`src/rtl/imem_dmem_arbiter_pkg.sv`:
```
// ---------------------------------------------------------------------------
// imem_dmem_arbiter_pkg
//   Shared types for the instruction/data memory arbiter:
//     word_t        - 32-bit machine word
//     mem_owner_e   - which requester owns an in-flight read response
//     mem_req_t     - bundled request (req / we / addr / wdata)
//   plus default parameter values and a small helper that maps the winning
//   grant to the owner tag recorded for the response cycle.
// ---------------------------------------------------------------------------
package imem_dmem_arbiter_pkg;

    typedef logic [31:0] word_t;

    localparam int ADDR_WIDTH_DEFAULT   = 9;
    localparam int MAX_D_STREAK_DEFAULT = 4;

    // The starvation counter is 4 bits wide, which bounds MAX_D_STREAK to 1..15.
    localparam int STREAK_WIDTH = 4;

    typedef enum logic {
        OWNER_FETCH = 1'b0,
        OWNER_DATA  = 1'b1
    } mem_owner_e;

    typedef struct packed {
        logic  req;
        logic  we;
        word_t addr;
        word_t wdata;
    } mem_req_t;

    // Owner tag for a read granted this cycle: data wins the tag whenever
    // the data side holds the grant, otherwise the read belongs to fetch.
    function automatic mem_owner_e owner_of(input logic data_granted);
        return data_granted ? OWNER_DATA : OWNER_FETCH;
    endfunction

endpackage

```
`src/rtl/imem_dmem_arbiter_arb_streak_counter.sv`:
```
// ---------------------------------------------------------------------------
// arb_streak_counter
//   Starvation guard for the fetch requester. Counts consecutive data grants
//   issued while fetch is waiting and raises fetch_prio once the count has
//   reached MAX_D_STREAK, which forces the next contended cycle to fetch.
//
//   Ports:
//     clk        in   core clock
//     rst_n      in   asynchronous active-low reset (clears the streak)
//     i_req      in   fetch request pending
//     i_gnt      in   fetch granted this cycle
//     d_gnt      in   data granted this cycle
//     fetch_prio out  fetch must win the next contended cycle
// ---------------------------------------------------------------------------
module arb_streak_counter
    import imem_dmem_arbiter_pkg::*;
#(
    parameter int MAX_D_STREAK = MAX_D_STREAK_DEFAULT
) (
    input  logic clk,
    input  logic rst_n,
    input  logic i_req,
    input  logic i_gnt,
    input  logic d_gnt,
    output logic fetch_prio
);

    localparam logic [STREAK_WIDTH-1:0] STREAK_MAX = STREAK_WIDTH'(MAX_D_STREAK);
    localparam logic [STREAK_WIDTH-1:0] STREAK_ONE = STREAK_WIDTH'(1);

    logic [STREAK_WIDTH-1:0] streak_q;
    logic [STREAK_WIDTH-1:0] streak_next;

    // The streak only means something while fetch is actually waiting:
    // any fetch grant, or fetch dropping its request, starts it over.
    always_comb begin
        streak_next = streak_q;
        if (i_gnt || !i_req) begin
            streak_next = '0;
        end else if (d_gnt && (streak_q < STREAK_MAX)) begin
            streak_next = streak_q + STREAK_ONE;
        end
    end

    always_ff @(posedge clk or negedge rst_n) begin
        if (!rst_n) begin
            streak_q <= '0;
        end else begin
            streak_q <= streak_next;
        end
    end

    // Decided purely from registered state, so the grant logic that
    // consumes it has no combinational path back into the counter.
    assign fetch_prio = (streak_q >= STREAK_MAX);

endmodule

```
`src/rtl/imem_dmem_arbiter.sv`:
```
// ---------------------------------------------------------------------------
// imem_dmem_arbiter
//   Shares one single-port, synchronous-read unified memory between the
//   fetch stage (read-only) and the memory stage (load/store). One access is
//   granted per cycle; data has priority, bounded by a starvation guard that
//   hands fetch the port after MAX_D_STREAK consecutive contended data
//   grants. Read data returns one cycle after the grant and is steered to
//   the requester that owned the read.
//
//   Ports:
//     clk, rst_n                 clock, asynchronous active-low reset
//     i_req/i_addr/i_flush       fetch request, byte address, redirect flush
//     i_gnt/i_rvalid/i_rdata     fetch grant, response valid, response data
//     d_req/d_we/d_addr/d_wdata  data request, store flag, address, store data
//     d_gnt/d_rvalid/d_rdata     data grant, load valid, load data
//     StallF/StallM              requester waiting and not granted (comb.)
//     mem_en/mem_we/mem_addr     memory strobe, write enable, word address
//     mem_wdata/mem_rdata        memory write data, read data (1-cycle lat.)
// ---------------------------------------------------------------------------
module imem_dmem_arbiter
    import imem_dmem_arbiter_pkg::*;
#(
    parameter int ADDR_WIDTH   = ADDR_WIDTH_DEFAULT,
    parameter int MAX_D_STREAK = MAX_D_STREAK_DEFAULT
) (
    input  logic                  clk,
    input  logic                  rst_n,

    input  logic                  i_req,
    input  logic [31:0]           i_addr,
    input  logic                  i_flush,
    output logic                  i_gnt,
    output logic                  i_rvalid,
    output logic [31:0]           i_rdata,

    input  logic                  d_req,
    input  logic                  d_we,
    input  logic [31:0]           d_addr,
    input  logic [31:0]           d_wdata,
    output logic                  d_gnt,
    output logic                  d_rvalid,
    output logic [31:0]           d_rdata,

    output logic                  StallF,
    output logic                  StallM,

    output logic                  mem_en,
    output logic                  mem_we,
    output logic [ADDR_WIDTH-1:0] mem_addr,
    output logic [31:0]           mem_wdata,
    input  logic [31:0]           mem_rdata
);

    // -----------------------------------------------------------------------
    // Request bundling
    // -----------------------------------------------------------------------
    mem_req_t fetch_req;
    mem_req_t data_req;
    mem_req_t sel_req;

    assign fetch_req = '{req: i_req, we: 1'b0, addr: i_addr, wdata: '0};
    assign data_req  = '{req: d_req, we: d_we, addr: d_addr, wdata: d_wdata};

    // -----------------------------------------------------------------------
    // Grant decision
    // -----------------------------------------------------------------------
    logic fetch_prio;

    arb_streak_counter #(
        .MAX_D_STREAK (MAX_D_STREAK)
    ) u_streak (
        .clk        (clk),
        .rst_n      (rst_n),
        .i_req      (i_req),
        .i_gnt      (i_gnt),
        .d_gnt      (d_gnt),
        .fetch_prio (fetch_prio)
    );

    // Grants are forced low while reset is asserted so that every output
    // reads 0 during reset, even with requests already raised.
    always_comb begin
        i_gnt = 1'b0;
        d_gnt = 1'b0;
        if (rst_n) begin
            if (d_req && !(i_req && fetch_prio)) begin
                d_gnt = 1'b1;
            end else if (i_req) begin
                i_gnt = 1'b1;
            end
        end
    end

    assign StallF = rst_n & i_req & ~i_gnt;
    assign StallM = rst_n & d_req & ~d_gnt;

    // -----------------------------------------------------------------------
    // Memory port
    // -----------------------------------------------------------------------
    assign sel_req   = d_gnt ? data_req : fetch_req;

    assign mem_en    = i_gnt | d_gnt;
    assign mem_we    = d_gnt & sel_req.we;
    // Byte offset and bits above the memory range are dropped: aliasing
    // across the 32-bit space is intentional and never flagged.
    assign mem_addr  = mem_en ? sel_req.addr[ADDR_WIDTH+1:2] : '0;
    assign mem_wdata = d_gnt ? sel_req.wdata : '0;

    logic unused_addr_bits;
    assign unused_addr_bits = ^{sel_req.req, sel_req.addr[31:ADDR_WIDTH+2], sel_req.addr[1:0]};

    // -----------------------------------------------------------------------
    // Response tracking
    // -----------------------------------------------------------------------
    logic       read_gnt;
    logic       resp_pending_q;
    mem_owner_e resp_owner_q;
    logic       cancel_q;

    // Stores complete at grant time, so only reads leave a response behind.
    assign read_gnt = i_gnt | (d_gnt & ~d_we);

    always_ff @(posedge clk or negedge rst_n) begin
        if (!rst_n) begin
            resp_pending_q <= 1'b0;
            resp_owner_q   <= OWNER_FETCH;
            cancel_q       <= 1'b0;
        end else begin
            resp_pending_q <= read_gnt;
            resp_owner_q   <= owner_of(d_gnt);
            // A fetch granted in the same cycle as a redirect is stale.
            cancel_q       <= i_flush & i_gnt;
        end
    end

    logic fetch_resp;
    logic data_resp;

    assign fetch_resp = resp_pending_q && (resp_owner_q == OWNER_FETCH);
    assign data_resp  = resp_pending_q && (resp_owner_q == OWNER_DATA);

    // A flush arriving in the response cycle also kills the fetch response;
    // data responses are never cancelled.
    assign i_rvalid = fetch_resp & ~cancel_q & ~i_flush;
    assign d_rvalid = data_resp;

    // Read data is steered bitwise: the owner sees mem_rdata, the other
    // requester sees zero.
    genvar gi;
    generate
        for (gi = 0; gi < 32; gi++) begin : g_rdata_route
            assign i_rdata[gi] = mem_rdata[gi] & fetch_resp;
            assign d_rdata[gi] = mem_rdata[gi] & data_resp;
        end
    endgenerate

endmodule

```
`config.mk`:
```
export PLATFORM = ihp-sg13g2
export DESIGN_NAME = imem_dmem_arbiter
export DESIGN_NICKNAME = d
export VERILOG_FILES = /design/src/rtl/imem_dmem_arbiter_pkg.sv /design/src/rtl/imem_dmem_arbiter_arb_streak_counter.sv /design/src/rtl/imem_dmem_arbiter.sv
export SDC_FILE = /design/constraint.sdc
export NUM_CORES = 1
export LEC_CHECK = 0
export BUFFER_PORTS_ARGS = -buffer_cell sg13g2_buf_1
export CORE_AREA = 22 22 107 110
export DETAILED_ROUTE_END_ITERATION = 10
export DIE_AREA = 0 0 129 132
export PLACE_DENSITY = 0.82
export SETUP_SLACK_MARGIN = 0.5
export SYNTH_ARGS = -nofsm -noshare
export SYNTH_HDL_FRONTEND = slang
export SYNTH_SLANG_ARGS = --single-unit
```
`constraint.sdc`:
```
create_clock -name clk -period 1 [get_ports clk]
set_clock_uncertainty 0.1 [all_clocks]
set_input_delay 0.1 -clock clk [delete_from_list [all_inputs] [get_ports clk]]
set_output_delay 0.1 -clock clk [all_outputs]
set_load 0.005 [all_outputs]
```
After elaboration in Yosys (flattened, before gate mapping)
Index checks and enable logic that the tools add are counted.

Bits in registers: 7. Word-level logic and storage cells: 108.

$add $sub $neg: 1. $lt $le $gt $ge: 2. Multiplexer cells: 11. Bitwise gates (word level): 81. Reduce and logical (&&, ||, !) cells: 9.

Operators with widths (number): AND 1 bit (73); two-way mux 65 bit (1); two-way mux 32 bit (1); two-way mux 9 bit (1); two-way mux 4 bit (2); two-way mux 1 bit (6); inverter 1 bit (6); logical AND 1 bit (5); adder 4 x 1 -> 4 bit, second input constant (1); >= comparator 4 x 3 -> 1 bit, second input constant (1); < comparator 4 x 3 -> 1 bit, second input constant (1); zero test 1 bit (2); bitwise OR 1 bit (2); nonzero test 2 bit (1); logical OR 1 bit (1).

Depth between registers and ports, before layout
Gate-level depths: netlist of run 1.

Depth in word-level cells: 9. Depth in mapped cells: 5. Depth with buffers taken out: 3.

Modules after synthesis
A second synthesis of run 1 with hierarchy kept.

Cells, all modules: 180. Area total of the unflattened synthesis: 1974.1 µm².

Modules (own cells, without submodules): imem_dmem_arbiter (times used 1, cells each 160, area an instance 1614.8 µm², sequential area each 147.0 µm²); arb_streak_counter (times used 1, cells each 20, area an instance 359.3 µm², sequential area each 196.0 µm²).

Worst setup path before layout of run 1
Ideal clock, no wire load.

Path kind: reg-to-output. From: register u_streak.streak_q[2]. To: output port mem_wdata[0]. Arrival: 0.671 ns. Setup slack: 0.129 ns. Stages on the path, launching flop included: 6. Buffers on the path: 2. Path through: dfrbpq_1 o21ai_1 and3_1 buf_8 buf_8 and2_1.

Longest elaborated chain between the ends: 8.

RTL lines: from (decl) (line imem_dmem_arbiter_arb_streak_counter.sv:31) `logic [STREAK_WIDTH-1:0] streak_q;`; from (signal assigned) (line imem_dmem_arbiter_arb_streak_counter.sv:49) `streak_q <= streak_next;`; >= comparator 4 x 3 -> 1 bit (*) (line imem_dmem_arbiter_arb_streak_counter.sv:55) `assign fetch_prio = (streak_q >= STREAK_MAX);`; logical AND 1 bit (*) (line imem_dmem_arbiter.sv:86) `if (d_req && !(i_req && fetch_prio)) begin`; zero test 1 bit (*) (line imem_dmem_arbiter.sv:86); logical AND 1 bit (*) (line imem_dmem_arbiter.sv:86); two-way mux 1 bit (*) (line imem_dmem_arbiter.sv:86); two-way mux 1 bit (*) (line imem_dmem_arbiter.sv:85) `if (rst_n) begin`; via d_gnt (line imem_dmem_arbiter.sv:40) `output logic d_gnt,`; two-way mux 65 bit (line imem_dmem_arbiter.sv:100) `assign sel_req = d_gnt ? data_req : fetch_req;`; two-way mux 32 bit (*) (line imem_dmem_arbiter.sv:107) `assign mem_wdata = d_gnt ? sel_req.wdata : '0;`; to (decl) (line imem_dmem_arbiter.sv:50) `output logic [31:0] mem_wdata,`.

Mark *: on every way through the listed nets, which the timed path passes. The rest lies on a longest branch.

Final worst setup path of run 1
From: register u_streak.streak_q[3]. To: output port mem_wdata[16].

Longest elaborated chain between the ends: 8.

RTL lines (line): >= comparator 4 x 3 -> 1 bit (*) (imem_dmem_arbiter_arb_streak_counter.sv:55); logical AND 1 bit (*) (imem_dmem_arbiter.sv:86); zero test 1 bit (*) (imem_dmem_arbiter.sv:86); logical AND 1 bit (*) (imem_dmem_arbiter.sv:86); two-way mux 1 bit (*) (imem_dmem_arbiter.sv:86); two-way mux 1 bit (*) (imem_dmem_arbiter.sv:85); two-way mux 65 bit (imem_dmem_arbiter.sv:100); two-way mux 32 bit (*) (imem_dmem_arbiter.sv:107).

Every way passes the cells marked *; elsewhere a longest branch is shown, timed or not.

==> summary.md, run 1 <==
| Metric | Value |
|---|---|
| Status | `finished, violations left` |
| Failing checks | `negative setup slack` |
| Share of layout cells above drive strength 1 | `roughly two fifths` |
| Leading cell types by total area after synthesis | `and2_1, dfrbpq_1, o21ai_1, buf_8, a21oi_1` |
| Count leader, synth | `and2_1` |
| Clock buffer count from CTS | `3` |
| Count of input and output buffers | `200` |
| Critical Path, Cell by Cell | `o21ai_1 > and3_1 > buf_8 > buf_16 > buf_16 > and2_1 > buf_2` |
| Family of cells with the greatest summed delay on the critical path | `buffers and inverters` |
| Fmax | `around 800 MHz` |
| Number of detailed-routing iterations run before antenna repair | `4` |
| Sw frac | `between 20% and 30%` |
| Gp weighted congestion | `0.6138` |
| Comb power frac | `47.8%` |
| Max-capacitance violation count | `0` |
| Critical Path Most Common Cell | `buf_16` |
| Total DRC errors in the routed layout | `0` |
| Slowest cell on the critical path | `dfrbpq_1` |
| Highest net fanout along the worst path | `8` |
| Root buf cell | `buf_4` |
| Clock latency reported for the late side of the worst-skew pair | `between 0.15 and 0.2 ns` |
| Vias per Instance | `4.735` |
| Reg2reg start | `u_streak.streak_q[3]$_DFFE_PN0P_` |
| Slew Limit Fails | `0` |
| Worst-Margin Slew | `about 0.13 ns` |
| First-pass GRT wire length | `~15 mm` |
| Crit share post-route | `121.4%` |
| Worst slew margin relative to its limit | `a little over nine tenths` |
| Data required time at the worst endpoint | `approximately 0.80 ns` |
| Nets@finish | `561` |
| Worst setup path category | `flop to output pin` |
| Internal power | `816.6 µW` |
| GR Util All Layers | `8.328%` |
| Register area | `342.9 µm²` |
| Most common library cells after synthesis | `and2_1, o21ai_1, a21oi_1, nand3_1, buf_1` |
| 1st-iter DRT viols | `approximately 130` |
| Clock power frac | `15.9%` |
| Synth Area per Inst | `around 11 µm²` |
| Crit path setup slack, layout | `-0.2142 ns` |
| Post-detailed-routing wire length | `11.31 mm` |
| RR Endpoint | `resp_pending_q$_DFF_PN0_` |
| Count of final setup violators | `91` |
| Via total after detailed routing | `roughly 2000` |
| Number of max-fanout violations in the final report | `0` |
| Yosys warning total | `1` |
| RSZ-0062 raised after global routing | `true` |
| Initial Util | `27.42%` |
| Startpoint types | `flop` |
| Post-Synthesis Net Count | `approximately 320` |
| Dominant synthesized flop cell | `dfrbpq_1` |
| Fin util | `about 63%` |
| Relative area change from synthesis to final layout | `128.3%` |
| Critical Path Source | `u_streak.streak_q[3]$_DFFE_PN0P_` |
| Logic depth of the worst register-to-register path | `6` |
| Well-Tap Cells | `0` |
| Yosys top cell by area | `and2_1` |
| Maximum cell stage delay along the critical path | `about 0.18 ns` |
| Maximum ir drop on the vdd rail | `~3200 µV` |
| Crit. path cell count | `7` |
| Post-CTS clock slew at the launch and capture registers of the worst setup and hold paths | `around 0.030 ns` |
| Width of the chip | `129 µm` |
| Grt total ovfl | `0` |
| Num Clock Sinks | `7` |
| Die Y-Extent | `~130 µm` |
| Largest net degree at the start of global routing | `9` |
| Area share of the largest cell type after synthesis | `about half` |
| Multi-input gate area in the final layout | `approximately 1500 µm²` |
| Post-placement cell count | `between 400 and 500` |
| Maximum clock path buffer count | `2` |
| DPL Wire Length | `approximately 9.4 mm` |
| Number of rows in the core area | `23` |
| Flop and latch count out of synthesis | `7` |
| Setup tns final | `-8.344 ns` |
| Syn Inst Count | `189` |
| Final Hold Viols | `0` |
| Total of fill cells in the finished design | `approximately 400` |
| Final critical path time including I/O delays and setup | `roughly 1.2 ns` |
| Standard cell core area | `around 7300 µm²` |
| Diode count | `0` |
| H-tree Lvls | `1` |
| Initial antenna violation count | `0` |
| PD cells | `~230 nW/µm²` |
| Setup slack of the worst register-to-register path | `about 0.030 ns` |
| Arrival time at the worst endpoint | `1.01 ns` |
| Count of buffer and inverter cells on the critical path | `4` |
| Path class of the lowest-slack min-delay path | `primary input to flop` |
| Via count of the first global-routing pass | `roughly 1900` |
| Share of total power in sequential cells | `between 30% and 40%` |
| Net switching component of the power | `263.5 µW` |
| Worst hold path startpoint | `d_req` |
| Standby leakage power | `between 0.2 and 0.25 µW` |
| Antenna-violating nets left | `0` |
| Count of boundary I/O pins | `247` |
| Clock tree from TritonCTS | `built` |
| Distinct cell type count after synthesis | `17` |
| Hold endpoint | `resp_pending_q$_DFF_PN0_` |
| Worst hold path cell count | `3` |
| Nature of the critical path endpoint | `output pin` |
| Area of the die | `approximately 17000 µm²` |
| Non-filler instance count after layout | `between 400 and 500` |
| Sequential share of the synthesized area | `17.03%` |
| Post-synth design cell area | `roughly 2000 µm²` |
| Routed wire length per instance | `around 27 µm` |
power groups by stage:
stage          registers (µW)  logic [µW]  clock network [µW]
2_1_floorplan             395         180                   0
3_3_place_gp              395         340                   0
3_5_place_dp              396         352                   0
4_1_cts                   392         491                 176
5_1_grt                   393         551                 186
6_report                  393         516                 172
stage by stage:
step / hold WS, ns / power, µW / setup slack (ns) / instance area [µm²]
5_1_grt: 0.04669 / 1130 / -0.2758 / 4598
6_report: 0.03712 / 1080 / -0.2142 / 4598
2_1_floorplan: 0.08655 / 574.9 / 0.1416 / 2239
3_5_place_dp: 0.1935 / 747.8 / -0.1367 / 3622
4_1_cts: 0.03020 / 1060 / -0.2164 / 4511
3_3_place_gp: 0.1939 / 735.1 / 0.0001864 / 3614
metal layers:
| layer | up-vias | part of all wire, % | global-route usage, % | routed length, µm |
|---|---|---|---|---|
| Metal5 | - | 0 | 0 | 0 |
| Metal2 | 910 | 56 | 22.36 | 6293 |
| Metal3 | 38 | 43 | 12.08 | 4884 |
| Metal1 | 1069 | - | - | - |
| Metal4 | 0 | 1.1 | 0 | 129 |
layout by cell type, fill, tap and decap left out:
cell	count
buf_4	3
xnor2_1	1
and2_1	107
buf_16	10
and3_1	1
or2_1	2
a21oi_1	8
buf_8	16
a21oi_2	2
buf_2	126
nor3_2	3
inv_4	1
nand2b_1	1
nor2_1	1
and2_2	1
dfrbpq_1	7
nand2_1	4
nor2b_2	2
nand3_1	10
o21ai_1	15
buf_1	99
inv_1	6
cell families (layout without fill, tap and decap cells):
group | Yosys count | in the layout | share of synthesized area, %
buf+inv | 24 | 261 | 11.80
flops | 7 | 7 | 17.03
compound gates | 25 | 25 | 11.26
simple gates | 132 | 132 | 59.19
xor+xnor | 1 | 1 | 0.7207
registers in the layout, summed over array words and instances (netlist names):
name               flops
cancel_q               1
resp_pending_q         1
resp_owner_q           1
u_streak.streak_q      4
timing repair:
action / CTS / global route
hold buffers: 0 / 0
endpoints found under the setup margin: 124 / 120
pin swaps: 30 / 11
setup buffers: 13 / 2
hold endpoints to repair: 0 / 0
resized for setup: 171 / 13
how the worst max path moves through the flow:
stage | end | slack (ns)
CTS | mem_wdata[14] | -0.22
global placement | mem_wdata[6] | 0.0002
detailed placement | mem_wdata[14] | -0.14
floorplan | mem_wdata[0] | 0.14
finish | mem_wdata[16] | -0.21
global route | mem_wdata[22] | -0.28
cell type report:
| cell class | count | area share (%) |
|---|---|---|
| clock inverter | 1 | 0.1184 |
| inverter | 6 | 0.8287 |
| multi-input combinational | 158 | 32.08 |
| clock buffer | 3 | 0.9471 |
| timing repair buffer | 251 | 58.56 |
| sequential | 7 | 7.459 |
worst min-delay path, stage by stage:
cell	delay [ns]
buf_16	0.06
nand2b_1	0.05
a21oi_2	0.05
Note: power is estimated with default switching activity, not from simulation.
==> inputs of run 2 (changes only) <==
- PLACE_DENSITY: 0.82 -> 0.81
- REMOVE_ABC_BUFFERS: not set -> 1
- SYNTH_HIERARCHICAL: not set -> 1
==> summary.md, run 2 <==
| Metric | Value |
|---|---|
| Nature of the critical path endpoint | `output pin` |
| H-tree Lvls | `1` |
| Post-detailed-routing wire length | `approximately 12 mm` |
| DP Area | `about 3700 µm²` |
| Num Clock Sinks | `7` |
| Synth Area per Inst | `about 11 µm²` |
| Gp weighted congestion | `about 0.66` |
| Commonest cells after routing, fill and taps aside | `buf_1, buf_2, and2_1, buf_8, nand3_1` |
| Arrival time at the worst endpoint | `1.03 ns` |
| Data required time at the worst endpoint | `roughly 0.80 ns` |
| Yosys warning total | `4` |
| Most frequent standard cell in the layout excluding fill and tap cells | `buf_1` |
| Grt total ovfl | `0` |
| RSZ-0062 raised after global routing | `true` |
| Clock latency reported for the late side of the worst-skew pair | `between 0.15 and 0.2 ns` |
| Max-capacitance violation count | `0` |
| Maximum ir drop on the vdd rail | `roughly 9600 µV` |
| Clock tree from TritonCTS | `built` |
| Yosys top cell by area | `and2_1` |
| Worst slew margin relative to its limit | `~93%` |
| Antenna-violating nets left | `0` |
| Standard cell core area | `roughly 7300 µm²` |
| Worst hold slack | `0.01102 ns` |
| Total DRC errors in the routed layout | `0` |
| Post-placement cell count | `a little over 400` |
| Number of flip-flops under the largest register name | `4` |
| First-pass GRT wire length | `roughly 15 mm` |
| Area share of the largest cell type after synthesis | `between 40% and 50%` |
| GR Util All Layers | `between 8 and 9%` |
| Failing checks | `negative setup slack` |
| Nets@finish | `560` |
| DPL Wire Length | `between 9 and 10 mm` |
| Post-CTS clock slew at the launch and capture registers of the worst setup and hold paths | `0.03 ns` |
| Area of the die | `roughly 17000 µm²` |
| Post-synth design cell area | `between 1500 and 2000 µm²` |
| Initial Util | `a little over a quarter` |
| Worst setup path category | `flop to output pin` |
| Sequential share of the synthesized area | `about 17%` |
| Worst-Margin Slew | `roughly 0.17 ns` |
| Fmax | `815.5 MHz` |
| Maximum clock path buffer count | `2` |
| Post-place setup slack | `-0.1190 ns` |
| Via total after detailed routing | `2014` |
| Routed wire length per instance | `around 28 µm` |
| Biggest register | `u_streak/streak_q` |
| Root buf cell | `buf_4` |
| Diode count | `0` |
| Flop and latch count out of synthesis | `7` |
| Relative area change from synthesis to final layout | `134.9%` |
| Final Cell Area | `about 4600 µm²` |
| Total of fill cells in the finished design | `roughly 350` |
| Width of the chip | `around 130 µm` |
| Number of detailed-routing iterations run before antenna repair | `4` |
| PD cells | `roughly 240 nW/µm²` |
| Count of input and output buffers | `200` |
| Count leader, synth | `and2_1` |
| Final Hold Viols | `0` |
| Initial antenna violation count | `0` |
| Via count of the first global-routing pass | `between 1500 and 2000` |
| Well-Tap Cells | `0` |
| Register area | `around 350 µm²` |
| Final critical path time including I/O delays and setup | `1.226 ns` |
| Syn Inst Count | `180` |
| Number of rows in the core area | `23` |
| Non-filler instance count after layout | `~430` |
| Distinct cell type count after synthesis | `20` |
| Most common library cells after synthesis | `and2_1, nand3_1, a21oi_1` |
| Dominant synthesized flop cell | `dfrbpq_1` |
| Status | `finished, violations left` |
| Standby leakage power | `~0.23 µW` |
| Count of final setup violators | `97` |
| Number of max-fanout violations in the final report | `0` |
| Die Y-Extent | `about 130 µm` |
| Path class of the lowest-slack min-delay path | `primary input to flop` |
| Crit share post-route | `122.6%` |
| Logic depth of the worst register-to-register path | `8` |
| Share of layout cells above drive strength 1 | `between 30 and 40%` |
| Total power of the final layout | `1092 µW` |
| Vias per Instance | `~4.7` |
| Highest net fanout along the worst path | `8` |
| Multi-input gate area in the final layout | `between 1000 and 1500 µm²` |
| Startpoint types | `flop` |
| Crit path setup slack, layout | `-0.2262 ns` |
| Slew Limit Fails | `0` |
| Largest net degree at the start of global routing | `9` |
| Leading cell types by total area after synthesis | `and2_1, dfrbpq_1, nand3_1, a21oi_1, buf_8` |
| Count of boundary I/O pins | `between 200 and 250` |
| Worst hold path cell count | `2` |
| 1st-iter DRT viols | `93` |
| Clock buffer count from CTS | `3` |
[run 2: path summary, 6_finish.rpt]
check	slack, ns	from	endpoint
worst min-delay path	0.01	i_flush	cancel_q$_DFF_PN0_
worst max register to register	-0.14	u_streak/streak_q[2]$_DFFE_PN0P_	u_streak/streak_q[0]$_DFFE_PN0P_
worst min register to register	0.26	u_streak/streak_q[2]$_DFFE_PN0P_	u_streak/streak_q[2]$_DFFE_PN0P_
max in group asynchronous	0.52	rst_n	cancel_q$_DFF_PN0_
min in group asynchronous	0.25	rst_n	u_streak/streak_q[2]$_DFFE_PN0P_
worst max-delay path	-0.23	u_streak/streak_q[2]$_DFFE_PN0P_	mem_addr[8]
[run 2: worst max-delay path, cell delays in order, from the launching register on]
cell and delay, ns:
dfrbpq_2 0.19, nor2_2 0.07, inv_2 0.05, nand2_2 0.04, buf_1 0.06, buf_2 0.08
buf_8 0.08, nand3_1 0.09, a21oi_1 0.11, buf_2 0.11
[run 2: power by group]
group / internal (µW) / switching, µW
clock: 112 / 62.7
combinational: 317 / 208
sequential: 390 / 3.04
[run 2: through the flow]
stage	util, %	TNS, ns
4_1_cts	59.44	-8.428
2_1_floorplan	-	-10.76
6_report	63.14	-9.220
3_3_place_gp	50.02	-2.273
5_1_grt	63.14	-13.93
3_5_place_dp	50.02	-2.970
[run 2: routing by layer]
| metal | global-route usage (%) | vias up | share of wire (%) | wire [µm] |
|---|---|---|---|---|
| Metal1 | - | 1062 | - | - |
| Metal2 | 16.60 | 912 | 42 | 5056 |
| Metal3 | 16.46 | 40 | 57 | 6835 |
| Metal4 | 0 | 0 | 1.5 | 182 |
| Metal5 | 0 | - | 0 | 0 |
[run 2: cell type report]
class	count	area share, %
timing repair buffer	256	59.39
multi-input combinational	154	31.46
sequential	7	7.473
clock buffer	3	0.9390
inverter	4	0.6260
clock inverter	1	0.1174
[run 2: logic make-up after synthesis]
logic type | after synthesis | synth area share (%)
and+or+nand+nor | 140 | 64.80
buffers and inverters | 19 | 10.48
AOI/OAI and AO/OA | 12 | 5.515
DFF | 7 | 17.37
muxes | 2 | 1.838
[run 2: what timing repair did]
item / in CTS / in global routing
resized for setup: 158 / 22
cloned: 0 / 0
hold buffers: 0 / 0
pin swaps: 62 / 21
setup buffers: 8 / 7
endpoints found under the setup margin: 127 / 120
